$ cat config.mk
export PLATFORM = ihp-sg13g2
export DESIGN_NAME = oc_bc_arbiter
export DESIGN_NICKNAME = d
export VERILOG_FILES = /design/src/rtl/oclib_bc_pkg.sv /design/src/rtl/oclib_rr_arbiter.sv /design/src/rtl/oc_bc_arbiter.sv
export SDC_FILE = /design/constraint.sdc
export NUM_CORES = 1
export LEC_CHECK = 0
export ABC_AREA = 1
export BUFFER_PORTS_ARGS = -buffer_cell sg13g2_buf_4
export CAP_MARGIN = 0
export CORE_MARGIN = 20
export CORE_UTILIZATION = 35
export CTS_BUF_LIST = sg13g2_buf_4
export DETAILED_ROUTE_END_ITERATION = 8
export PLACE_DENSITY_LB_ADDON = 0.3
export SLEW_MARGIN = 25
export SYNTH_ARGS = -nofsm -noshare
export SYNTH_HDL_FRONTEND = slang
export SYNTH_SLANG_ARGS = --single-unit
export TNS_END_PERCENT = 10
$ cat constraint.sdc
create_clock -name clock -period 5.4 [get_ports clock]
set_clock_uncertainty 0.15 [all_clocks]
set_input_delay 0.54 -clock clock [delete_from_list [all_inputs] [get_ports clock]]
set_output_delay 0.54 -clock clock [all_outputs]
set_load 0.02 [all_outputs]
$ cat src/rtl/oclib_bc_pkg.sv
// Shared types and helpers for byte-channel (BC) blocks: the BC link struct,
// the arbiter state encoding and length-byte decoding.
package oclib_bc_pkg;

    // One direction pair of a byte channel: data/valid flow one way, ready the other.
    typedef struct packed {
        logic [7:0] data;
        logic       valid;
        logic       ready;
    } bc_8b_bidi_s;

    // Largest message a single length byte can describe.
    localparam int BcMaxLength = 256;

    typedef enum logic [2:0] {
        IDLE,
        REQ_LEN,
        REQ,
        WAIT_RSP,
        RSP
    } arbStateE;

    // Bytes still to come after the length byte itself; 0 encodes a full-size message.
    function automatic logic [7:0] decodeLength(input logic [7:0] lengthByte);
        if (lengthByte == 8'd0) return 8'(BcMaxLength - 1);
        return lengthByte - 8'd1;
    endfunction

endpackage

$ cat src/rtl/oclib_rr_arbiter.sv
// Combinational round-robin pick: the first active request at or after the
// pointer (wrapping) wins. One-hot result, all zero when nothing requests.
module oclib_rr_arbiter #(
    parameter int Requesters = 2,
    parameter int PtrWidth   = (Requesters > 1) ? $clog2(Requesters) : 1
) (
    input  logic [Requesters-1:0] request,
    input  logic [PtrWidth-1:0]   pointer,
    output logic [Requesters-1:0] grant
);

    // Walk the requesters starting at the pointer and keep the first hit.
    always_comb begin
        // NOTE: every output of a combinational block gets a default first, so no path leaves it unassigned and a latch can never be inferred.
        grant = '0;
        for (int k = 0; k < Requesters; k++) begin
            if (grant == '0 && request[(int'(pointer) + k) % Requesters]) begin
                grant[(int'(pointer) + k) % Requesters] = 1'b1;
            end
        end
    end

endmodule

$ cat src/rtl/oc_bc_arbiter.sv
// Shares one downstream BC target among several BC masters. A master owns the
// target for one length-prefixed request plus its matching response; a silent
// target is released after a timeout and the event is flagged sticky.
module oc_bc_arbiter
    import oclib_bc_pkg::*;
#(
    parameter int  Requesters    = 2,
    parameter int  TimeoutCycles = 1_000_000,
    parameter type BcType        = bc_8b_bidi_s
) (
    input  logic                  clock,
    input  logic                  reset,
    input  BcType                 upIn [Requesters],
    output BcType                 upOut [Requesters],
    output BcType                 downOut,
    input  BcType                 downIn,
    output logic [Requesters-1:0] grant,
    output logic                  busy,
    output logic                  timeoutError,
    input  logic                  errorClear
);

    localparam int PtrWidth   = (Requesters > 1) ? $clog2(Requesters) : 1;
    localparam int TimerWidth = (TimeoutCycles > 1) ? $clog2(TimeoutCycles) : 1;
    localparam bit TimeoutEnabled = (TimeoutCycles != 0);
    localparam logic [TimerWidth-1:0] TimerLast = TimerWidth'(TimeoutCycles - 1);

    arbStateE                state, stateNext;
    logic [Requesters-1:0]   grantQ, grantNext;
    logic [Requesters-1:0]   requestVec, pick;
    logic [PtrWidth-1:0]     rrPointer, rrPointerNext;
    logic [PtrWidth-1:0]     owner, ownerNext, winnerIdx;
    logic [7:0]              byteCount, byteCountNext;
    logic [TimerWidth-1:0]   timer, timerNext;
    logic                    timeoutErrorNext;
    logic                    reqXfer, rspXfer, timerExpired;

    // Collect request lines and convert the one-hot pick into an owner index.
    always_comb begin
        requestVec = '0;
        winnerIdx  = '0;
        for (int i = 0; i < Requesters; i++) begin
            requestVec[i] = upIn[i].valid;
            if (pick[i]) winnerIdx = PtrWidth'(i);
        end
    end

    oclib_rr_arbiter #(
        .Requesters(Requesters),
        .PtrWidth  (PtrWidth)
    ) uRrArbiter (
        .request(requestVec),
        .pointer(rrPointer),
        .grant  (pick)
    );

    // Zero-latency mux steered by the registered owner; idle swallows stray response bytes.
    always_comb begin
        for (int i = 0; i < Requesters; i++) upOut[i] = '0;
        downOut = '0;
        reqXfer = 1'b0;
        rspXfer = 1'b0;
        case (state)
            IDLE: downOut.ready = 1'b1;
            REQ_LEN, REQ: begin
                downOut.data        = upIn[owner].data;
                downOut.valid       = upIn[owner].valid;
                upOut[owner].ready  = downIn.ready;
                reqXfer             = upIn[owner].valid && downIn.ready;
            end
            WAIT_RSP, RSP: begin
                upOut[owner].data   = downIn.data;
                upOut[owner].valid  = downIn.valid;
                downOut.ready       = upIn[owner].ready;
                rspXfer             = downIn.valid && upIn[owner].ready;
            end
            default: ;
        endcase
    end

    assign timerExpired = TimeoutEnabled && (timer == TimerLast);

    // Next-state logic: grant, message byte counting, timeout and sticky error.
    always_comb begin
        stateNext        = state;
        grantNext        = grantQ;
        ownerNext        = owner;
        rrPointerNext    = rrPointer;
        byteCountNext    = byteCount;
        timeoutErrorNext = timeoutError;
        if (errorClear) timeoutErrorNext = 1'b0;
        case (state)
            IDLE: begin
                if (|pick) begin
                    grantNext     = pick;
                    ownerNext     = winnerIdx;
                    rrPointerNext = PtrWidth'((int'(winnerIdx) + 1) % Requesters);
                    stateNext     = REQ_LEN;
                end
            end
            REQ_LEN: begin
                if (reqXfer) begin
                    byteCountNext = decodeLength(upIn[owner].data);
                    stateNext     = (byteCountNext == 8'd0) ? WAIT_RSP : REQ;
                end
            end
            REQ: begin
                if (reqXfer) begin
                    byteCountNext = byteCount - 8'd1;
                    if (byteCount == 8'd1) stateNext = WAIT_RSP;
                end
            end
            WAIT_RSP: begin
                // A response byte arriving on the expiry cycle still wins.
                if (rspXfer) begin
                    byteCountNext = decodeLength(downIn.data);
                    if (byteCountNext == 8'd0) begin
                        stateNext = IDLE;
                        grantNext = '0;
                    end else begin
                        stateNext = RSP;
                    end
                end else if (timerExpired) begin
                    timeoutErrorNext = 1'b1;
                    grantNext        = '0;
                    stateNext        = IDLE;
                end
            end
            RSP: begin
                if (rspXfer) begin
                    byteCountNext = byteCount - 8'd1;
                    if (byteCount == 8'd1) begin
                        stateNext = IDLE;
                        grantNext = '0;
                    end
                end
            end
            default: stateNext = IDLE;
        endcase
        // The timer restarts on every state entry and only runs while awaiting a response.
        if (stateNext != state)    timerNext = '0;
        else if (state == WAIT_RSP) timerNext = timer + TimerWidth'(1);
        else                        timerNext = '0;
    end

    // State registers with asynchronous active-low reset.
    always_ff @(posedge clock or negedge reset) begin
        if (!reset) begin
            state        <= IDLE;
            grantQ       <= '0;
            owner        <= '0;
            rrPointer    <= '0;
            byteCount    <= '0;
            timer        <= '0;
            timeoutError <= 1'b0;
        end else begin
            // NOTE: non-blocking assignments here so every register samples pre-edge values, independent of statement order.
            state        <= stateNext;
            grantQ       <= grantNext;
            owner        <= ownerNext;
            rrPointer    <= rrPointerNext;
            byteCount    <= byteCountNext;
            timer        <= timerNext;
            timeoutError <= timeoutErrorNext;
        end
    end

    assign grant = grantQ;
    assign busy  = (state != IDLE);

endmodule

**Yosys cells after proc, flatten, opt, wreduce, memory -nomap -nowiden**

Cells that the tools add are included.

- Register bits: 36
- Latch bits: 0
- RAM bits: 0
- Bits in read-only memories: 0
- Input port bits: 33
- Output and inout bits: 34
- Memories: 0

- Add/subtract/negate cells: 6
- $mul: 0
- Divide/modulo/power cells: 0
- Magnitude comparators: 6
- Eq/ne operators: 15
- Shifts and indexed selects: 0
- Multiplexer cells: 70
- Bitwise logic cells: 5
- Reduce and logical (&&, ||, !) cells: 21

Operators by type and width:

| operator | count |
|---|---|
| $mux 8 | 12 |
| $and 20x20->20 | 2 |
| $mux 10 | 4 |
| $mux 20 | 2 |
| $pmux 20 s2 | 1 |
| $logic_not 8->1 | 4 |
| $pmux 8 s4 | 1 |
| $demux 10 s1 | 3 |
| $mux 3 | 9 |
| $sub 8x1->8 const B | 3 |
| $mux 1 | 22 |
| $add 20x1->20 const B | 1 |
| $bwmux 20 | 1 |
| $eq 20x20->1 const B | 1 |
| $mux 2 | 9 |
| $pmux 3 s5 | 1 |
| $ne 2x2->1 const B | 6 |
| $mux 9 | 1 |
| $eq 8x1->1 const B | 1 |
| $eq 3x2->1 const B | 2 |
| $logic_and 1x1->1 | 6 |
| $ne 3x3->1 const B | 2 |
| $pmux 2 s3 | 1 |
| $reduce_and 6->1 | 1 |
| other kinds (22) | 27 |

**Longest topological paths before layout**

Gate-level depths: netlist (run 1).

- Word-level depth: 17
- Mapped depth: 15
- Gate-level depth less buffers: 14

**By module**

Synthesis (run 1) repeated with hierarchy kept, for this count alone.

- Cells, all modules: 354
- Area total of the unflattened synthesis: 4456.0 um^2

Modules (own cells, without submodules):

| module | times used | cells each | area an instance (um^2) | sequential area each (um^2) |
|---|---|---|---|---|
| oc_bc_arbiter | 1 | 349 | 4401.5 | 1763.6 |
| oclib_rr_arbiter | 1 | 5 | 54.4 | 0.0 |

**Worst setup path after synthesis (run 1)**

Ideal clock, no wire load.

- Path kind: in2reg
- From: input upIn[2] in the netlist's numbering
- To: register byteCount[7]
- Setup time: 0.123 ns
- Arrival: 1.504 ns
- Path slack: 3.623 ns
- Stages: 14
- Cell sequence: nand2b_1 nand2b_1 inv_1 nor2_1 nand2_1 inv_1 nand2_1 nor2b_1 nand2_1 nor2_1 nand2_1 and2_1 a21oi_1 o21ai_1

- Cells in the longest elaborated chain, start to end: 12
- Elaborated cells on any way between the ends: 13

RTL lines:

| element | RTL line | RTL |
|---|---|---|
| from (decl) | oc_bc_arbiter.sv:13 | `input BcType upIn [Requesters],` |
| $mux 10 (implied by the code) (*) (3 in a row) | oc_bc_arbiter.sv:103 | `byteCountNext = decodeLength(upIn[owner].data);` |
| branches (longest 4 deep; another with $sub 8x1->8) | -- |  |
| $mux 8 (*) | oclib_bc_pkg.sv:26 | `return lengthByte - 8'd1;` |
| $mux 8 (*) | oc_bc_arbiter.sv:102 | `if (reqXfer) begin` |
| $mux 8 (*) | oc_bc_arbiter.sv:92 | `case (state)` |
| $mux 8 (*) | oc_bc_arbiter.sv:102 |  |
| $pmux 8 s4 (*) | oc_bc_arbiter.sv:92 |  |
| to (signal assigned) | oc_bc_arbiter.sv:162 | `byteCount <= byteCountNext;` |
| to (decl) | oc_bc_arbiter.sv:33 | `logic [7:0] byteCount, byteCountNext;` |

Mark *: on every way between the ends. The select of a mux whose other input is x is not followed.
A chain may end at the register's enable or synchronous reset.

==> results.md, run 1 <==
- Outcome: completed
- Most frequent cell after synthesis: inv_1
- Slew Limit Fails: 0
- Slowest stage delay, CP: 0.23 ns
- # Taps: 0
- Post-Syn Area per Cell: 12.3 um^2
- Rows: 29
- Syn_nets: 392
- R2R depth: 9
- Critical path's top delay family: buffers and inverters
- Hold Path Class: reg -> reg
- Post-CTS setup buffers: 0
- Cts repair resizes: 0
- Final Hold Vio Count: 0
- Top cells by area, synth: dfrbpq_1 40%, nor2_1 9.7%, nor3_1 8.8%
- Via/cell ratio: 5.60
- Number of diodes: 0
- Worst Path Max Fanout: 8
- CP bufs+invs: 4
- First-pass GRT wire length: 15.8 mm
- Pins over their fanout limit: 0
- FF+latch area: 0.00176 mm^2
- Clk root buf: buf_4
- Largest net degree at the start of global routing: 9
- Post-synthesis register bit count: 36
- Max cap viols: 0
- Initial antenna violation count: 0
- Max Fclk: 0.461 GHz
- Slowest cell on crit path: nor3_1
- Clock sink count: 36
- Die height: 152 um
- Nets: 477
- Worst slew pin tran: 0.362 ns
- Setup Viol. Count Final: 0
- CTS Buffer Depth: 2
- Clk pin slew, worst setup/hold paths: 0.04 ns
- Unrepaired setup endpoints after global routing: false
- Boundary Pins: 67
- Tot Pwr: 1.08 mW
- Initial DRC count: 112
- Yosys warns: 1
- Post-Syn Area: 0.00442 mm^2
- Seq/Total Area, Yosys: 39.9%
- Initial core utilization: 36.0%
- Peak VDD IR: 2.14 mV
- Detailed-route via count: 2498
- Critical Path RT: 4.71 ns
- Metal3 routed WL: 4.41 mm
- Synth area leader: dfrbpq_1
- Most frequent cells after synthesis: 64 x inv_1, 59 x nor2_1, 43 x nor3_1
- Vias in the first global route: 2597
- Die area: 0.0232 mm^2
- PnR worst setup slack: 3.23 ns
- Critical path startpoint category: flip-flop
- TNS Setup: 0 ns
- WL per Instance: 21.6 um
- Die width: 152 um
- Yosys top cell area share: 39.9%
- Final Wtd Congestion: 0.587
- Crit-path cells: inv_1, nor3_1, nor2_2, buf_1, buf_1, nor3_1, buf_4
- CP Capture Type: primary output
- Total wire length: 9.65 mm
- Hold_buf cts: 0
- Worst slack, placed: 3.31 ns
- P_leak: 447 nW
- I/O Buffers: 66
- # H-tree levels: 3
- Detailed-placement wirelength estimate: 8.29 mm
- Cell Pwr Density: 194 mW/mm^2
- Mapped Cells: 359
- Multi-input gate area in the final layout: 0.00224 mm^2
- Drt first pass iters: 6
- Post-route ant nets: 0
- TritonCTS Buffers: 9
- Main synth FF type: dfrbpq_1
- Slew HR: 85.6%
- Skew-Pair Late Insertion Delay: 0.22 ns
- Hold Crit Depth: 1
- Grt total ovfl: 0
- CTS tree: built
- Final worst-path cycle share: 40.2%
- Crit Path Class: reg -> out
- Synth cell types: 27
- All-Layer GR Usage: 5.90%
- Core area: 0.0123 mm^2
- Fillers: 758
- Area delta synth->final: 26.4%
- Wl on Metal2: 5.15 mm
- Worst EP arrival: 1.48 ns
- Crit. path cell count: 7
- Post-route DRC: 0
- Metal4 routed WL: 76 um
- Share of layout cells above drive strength 1: 19.7%
- Final worst path period need: 2.17 ns
[cells in the final DEF, fill, tap and decap left out]
| cell | synthesis | final |
|---|---|---|
| buf_4 | 0 | 75 |
| inv_1 | 64 | 68 |
| nor2_1 | 59 | 59 |
| nor3_1 | 43 | 43 |
| o21ai_1 | 36 | 36 |
| dfrbpq_1 | 36 | 36 |
| nand2_1 | 29 | 29 |
| buf_1 | 6 | 16 |
| nand2b_1 | 14 | 14 |
| a21oi_1 | 13 | 13 |
| nand3_1 | 11 | 11 |
| nand4_1 | 7 | 7 |
| nor2b_1 | 6 | 6 |
| nor3_2 | 5 | 5 |
| and2_1 | 4 | 4 |
| xnor2_1 | 4 | 4 |
| nor4_1 | 3 | 3 |
| nor2_2 | 3 | 3 |
| a22oi_1 | 3 | 3 |
| nand2_2 | 2 | 2 |
| nand3b_1 | 2 | 2 |
| xor2_1 | 2 | 2 |
| inv_2 | 1 | 1 |
| nand2b_2 | 1 | 1 |
| nor2b_2 | 1 | 1 |
| a221oi_1 | 1 | 1 |
| a21o_1 | 1 | 1 |
[layout make-up]
| cell class | instances | area share [%] |
|---|---|---|
| timing repair buffer | 82 | 19.2 |
| inverter | 65 | 6.37 |
| sequential | 36 | 31.6 |
| clock inverter | 4 | 0.390 |
| multi-input combinational | 250 | 40.1 |
| clock buffer | 9 | 2.34 |
[power breakdown]
part | internal (mW) | switching (mW)
logic | 0.193 | 0.297
registers | 0.442 | 0.0268
clock network | 0.0632 | 0.0612
[per-layer routing]
layer	share of wire, %	global-route usage (%)
Metal5	0.083	0
Metal4	0.79	0
Metal3	46	9.72
Metal2	53	14.4
[sequential cells by signal, indices dropped and copies added, names as in the netlist]
name	count
byteCount	8
grant	2
owner	1
rrPointer	1
state	3
timeoutError	1
timer	20
[worst register-to-register path, delay by kind of cell, from the launching register on]
kind | cells | stage delay (ns)
AOI/OAI and AO/OA | 4 | 0.68
and+or+nand+nor | 3 | 0.55
DFF | 1 | 0.24
buffers and inverters | 2 | 0.30
[stage by stage]
step	cell area (um^2)	std cells	utilization, %	hold WS [ns]
floorplan	4420	359	-	0.109
global placement	5430	433	44.3	0.122
detailed placement	5430	433	44.3	0.122
CTS	5580	446	45.5	0.134
global route	5580	446	45.5	0.144
finish	5580	446	45.5	0.131
[path summary, 6_finish.rpt]
check                           startpoint      endpoint  slack, ns
worst max-delay path              state[2]      upOut[3]       3.23
worst min-delay path              timer[0]      timer[0]       0.13
worst max register to register    state[1]  byteCount[4]       3.36
worst min register to register    timer[0]      timer[0]       0.13
max in group asynchronous            reset     timer[17]       4.16
min in group asynchronous            reset      timer[4]       0.37
[kinds of logic after synthesis]
group | count (synthesis) | share of synthesized area, %
simple gates | 190 | 37.2
flops | 36 | 39.9
buf+inv | 73 | 9.45
xor+xnor | 6 | 1.97
compound gates | 54 | 11.4
(Power assumes the default switching activity.)
==> inputs of run 2 (changes only) <==
Clock period 5.4 ns to 2.1 ns, I/O delays scaled along.
==> run 2 against run 1 <==
  * Count of clock-buffer cells in the layout unchanged
  * Largest cell class unchanged
  * First-iteration DRC count is 24% lower
  * Routed wire length fell by 0.36%
  * Sequential share of layout area is 0.61 points lower
  * Critical path depth rose by 5
  * Sequential power grew to 2.6 times the previous value
  * Critical endpoint is now timer[19]
  * Clock power increased to 2.6 times the previous value
  * Die area unchanged
  * Worst setup slack got worse by 3.1 ns
  * Non-clock buffer count rose by 6
  * Via count about the same
==> results.md, run 2 (synthesis results as in run 1) <==
- Max Fclk: 0.512 GHz
- First-pass GRT wire length: 15.5 mm
- Worst Path Max Fanout: 4
- Multi-input gate area in the final layout: 0.00224 mm^2
- FF+latch area: 0.00176 mm^2
- Boundary Pins: 67
- Outcome: completed
- Clk pin slew, worst setup/hold paths: 0.04 ns
- Initial core utilization: 36.0%
- Detailed-route via count: 2499
- Grt total ovfl: 0
- TritonCTS Buffers: 9
- Initial antenna violation count: 0
- Number of diodes: 0
- Area delta synth->final: 28.9%
- Detailed-placement wirelength estimate: 8.11 mm
- Most frequent cells in the layout: 76 x buf_4, 68 x inv_1, 59 x nor2_1, 42 x nor3_1
- Max cap viols: 0
- Setup Viol. Count Final: 0
- Final worst path period need: 1.95 ns
- Share of layout cells above drive strength 1: 20.6%
- Highest Signal Layer: Metal4
- Slew Limit Fails: 0
- Post-route ant nets: 0
- Nets: 483
- Initial DRC count: 85
- # Taps: 0
- Final Wtd Congestion: 0.578
- Cell Pwr Density: 498 mW/mm^2
- Wl on Metal2: 5.16 mm
- Unrepaired setup endpoints after global routing: true
- I/O Buffers: 66
- Slew HR: 87.1%
- Via/cell ratio: 5.53
- Critical Path RT: 2.05 ns
- Peak VDD IR: 5.80 mV
- TNS Setup: 0 ns
- Fillers: 767
- CP Capture Type: flip-flop
- Pins over their fanout limit: 0
- Critical path startpoint category: flip-flop
- Metal4 routed WL: 99 um
- Most common cell after layout, fill and taps aside: buf_4
- All-Layer GR Usage: 5.74%
- Final Hold Vio Count: 0
- Die area: 0.0232 mm^2
- Die height: 152 um
- Largest net degree at the start of global routing: 9
- Die width: 152 um
- CTS tree: built
- Clk root buf: buf_4
- CTS Buffer Depth: 2
- Core area: 0.0123 mm^2
- Hold Path Class: reg -> reg
- Metal3 routed WL: 4.35 mm
- Total wire length: 9.61 mm
- Reg with most FFs: timer
- Drt first pass iters: 4
- Vias in the first global route: 2587
- Worst slew pin tran: 0.324 ns
- # H-tree levels: 3
- Crit Path Class: reg -> reg
- Fin util: 46.4%
- Max reg flops: 20
- Rows: 29
- P_leak: 440 nW
- Skew-Pair Late Insertion Delay: 0.22 ns
- Post-route DRC: 0
- Largest registers: timer x20, byteCount x8, state x3
- Worst EP arrival: 1.90 ns
- Clock sink count: 36
- WL per Instance: 21.3 um
- Final worst-path cycle share: 92.9%
## run 2: power breakdown
part           internal, mW  switching (mW)
clock network         0.163           0.160
registers              1.14          0.0801
logic                 0.534           0.762
## run 2: routing by layer
metal / global-route usage [%] / vias up
Metal1: - / 1375
Metal2: 14.2 / 1103
Metal3: 9.29 / 21
Metal4: 0 / 0
Metal5: 0 / -
## run 2: what timing repair did
action | 4_1_cts | 5_1_grt
setup buffers | 0 | 1
setup endpoints to repair | 0 | 6
endpoints found under the hold margin | 1 | 1
hold buffers | 1 | 1
resized for setup | 0 | 1
## run 2: layout make-up
cell class,instances,share of cell area (%)
Multi-Input combinational cell,250,39.4
Clock inverter,4,0.383
Clock buffer,9,2.30
Timing Repair Buffer,88,20.7
Inverter,65,6.25
Sequential cell,36,31.0
## run 2: worst max-delay path: stages, from the launching register on
cell      delay (ns)
dfrbpq_1        0.21
nand2_2         0.08
nor3_2          0.13
nand4_1         0.20
nor3_2          0.16
nand3_1         0.17
nor3_2          0.15
nand3_1         0.12
buf_4           0.10
nor3_2          0.15
nand2_2         0.09
nand2b_2        0.04
nor2b_2         0.09
## run 2: through the flow
stage	total power [mW]	cell area [um^2]	instances	setup slack (ns)	hold slack [ns]
finish	2.83	5690	452	0.148	0.134
global route	3.02	5690	452	-0.0311	0.147
CTS	2.85	5650	450	0.120	0.00436
detailed placement	2.52	5480	436	0.132	0.123
global placement	2.51	5480	436	0.189	0.120
floorplan	1.98	4420	359	0.394	0.109
## run 2: final timing paths
kind,startpoint,end,slack [ns],cells after the start
max in group asynchronous,reset,byteCount[2],0.90,4
min reg2reg,timer[0],timer[0],0.13,1
min,timer[0],timer[0],0.13,1
max reg2reg,timer[0],timer[19],0.15,12
min in group asynchronous,reset,timer[7],0.39,2
max,timer[0],timer[19],0.15,12
==> inputs of run 3 (changes only) <==
Settings changed: CORE_MARGIN 20 to 22, CORE_UTILIZATION 35 to 42, PLACE_DENSITY set to 0.75, PLACE_DENSITY_LB_ADDON 0.3 to not set.
==> run 3 against run 2 <==
  * Sequential cell count stayed put
  * Core utilization is 9.8 points higher
  * Sequential share of layout area is 0.24 points higher
  * Hold slack worse by 0.083 ns
  * Critical path depth is 1 lower
  * Die area is 7.5% lower
  * Sequential power hardly changed
  * Largest power group unchanged
==> results.md, run 3 (synthesis results as in run 1) <==
- CP bufs+invs: 0
- Largest registers: timer x20, byteCount x8, state x3
- CP Capture Type: flip-flop
- Crit-path cells: nand2_2, nor3_2, nand4_1, nor3_2, nand3_1, nor3_2, nand3_1, nor3_2, nand2_2, nand2b_2, nor2b_2
- Clock sink count: 36
- Outcome: completed
- Final worst path period need: 1.91 ns
- Worst hold margin: 0.0510 ns
- Initial DRC count: 120
- Crit path top cell by count: nor3_2
- Peak VDD IR: 4.73 mV
- Max cap viols: 0
- CTS Buffer Depth: 2
- Die area: 0.0215 mm^2
- Slew HR: 86.3%
- Clk pin slew, worst setup/hold paths: 0.04 ns
- Critical Path RT: 2.05 ns
- Final worst-path cycle share: 91.1%
- Reg2reg setup slack: 0.19 ns
- Boundary Pins: 67
- Final Wtd Congestion: 0.552
- Crit Path Class: reg -> reg
- Vias in the first global route: 2575
- Via/cell ratio: 5.65
- Most frequent cells in the layout: 75 x buf_4, 68 x inv_1, 59 x nor2_1, 43 x nor3_1
- Cell Pwr Density: 503 mW/mm^2
- Post-route ant nets: 0
- Worst Path Max Fanout: 4
- Most common cell after layout, fill and taps aside: buf_4
- # Taps: 0
- Fillers: 602
- CTS tree: built
- Setup Viol. Count Final: 0
- # H-tree levels: 3
- Area delta synth->final: 27.9%
- Largest net degree at the start of global routing: 9
- Clk root buf: buf_4
- Worst slew pin tran: 0.344 ns
- Die width: 147 um
- Rows: 26
- Hold Path Class: in -> async
- Critical path's top delay family: simple AND/OR/NAND/NOR gates
- Detailed-route via count: 2559
- TritonCTS Buffers: 9
- Critical path startpoint category: flip-flop
- Nets: 484
- Detailed-placement wirelength estimate: 8.40 mm
- Reg with most FFs: timer
- Slowest stage delay, CP: 0.20 ns
- Skew-Pair Late Insertion Delay: 0.22 ns
- Placed insts: 437
- Tot Pwr: 2.84 mW
- Final std cells w/o fill: 453
- Total wire length: 9.97 mm
- Drt first pass iters: 4
- Slew Limit Fails: 0
- Max reg flops: 20
- P_leak: 302 nW
- Initial antenna violation count: 0
- Worst EP arrival: 1.87 ns
- First-pass GRT wire length: 15.9 mm
- Share of layout cells above drive strength 1: 20.1%
- Core area: 0.0100 mm^2
- Die height: 147 um
- All-Layer GR Usage: 6.48%
- Final Hold Vio Count: 0
- Unrepaired setup endpoints after global routing: true
- Max Fclk: 0.522 GHz
- Pins over their fanout limit: 0
- Post-route DRC: 0
- I/O Buffers: 66
- Slowest cell on crit path: dfrbpq_1
- Number of diodes: 0
- WL per Instance: 22.0 um
- Initial core utilization: 44.0%
- Grt total ovfl: 0
-- run 3: final timing paths --
check                      startpoint           end  depth (start not counted)
setup reg to reg             timer[0]     timer[19]                         11
hold reg to reg              timer[0]      timer[0]                          1
max in group asynchronous       reset  byteCount[3]                          3
hold / removal                  reset  timeoutError                          1
min in group clock           timer[0]      timer[0]                          1
setup / recovery             timer[0]     timer[19]                         11
-- run 3: per-layer routing --
layer / wire (um) / part of all wire (%) / global-route usage (%) / vias to the layer above
Metal1: - / - / - / 1376
Metal5: 0 / 0 / 0 / -
Metal2: 5340 / 54 / 16.2 / 1136
Metal4: 258 / 2.6 / 0 / 0
Metal3: 4370 / 44 / 10.4 / 47
-- run 3: timing repair --
item / CTS / global route
setup buffers: 0 / 2
hold buffers: 1 / 0
endpoints found under the setup margin: 0 / 8
resized for setup: 0 / 1
endpoints found under the hold margin: 1 / 0
-- run 3: power breakdown --
group          internal (mW)  switching [mW]
clock                  0.162           0.155
combinational          0.526           0.783
sequential              1.14          0.0781
total                   1.82            1.02
-- run 3: final cells by class --
cell class                 instances  area, um^2  share of cell area (%)
clock inverter                     4        21.8                   0.385
clock buffer                       9         131                    2.31
timing repair buffer              89        1140                    20.1
sequential                        36        1760                    31.2
inverter                          65         356                    6.30
multi-input combinational        250        2240                    39.6
-- run 3: metrics by stage --
| stage | setup WS, ns | setup TNS [ns] | utilization, % | instance area, um^2 |
|---|---|---|---|---|
| detailed placement | 0.174 | 0 | 54.3 | 5460 |
| CTS | 0.129 | 0 | 56.0 | 5630 |
| global placement | 0.257 | 0 | 54.3 | 5460 |
| global route | -0.00130 | -0.00130 | 56.2 | 5650 |
| finish | 0.186 | 0 | 56.2 | 5650 |
| floorplan | 0.394 | 0 | - | 4420 |
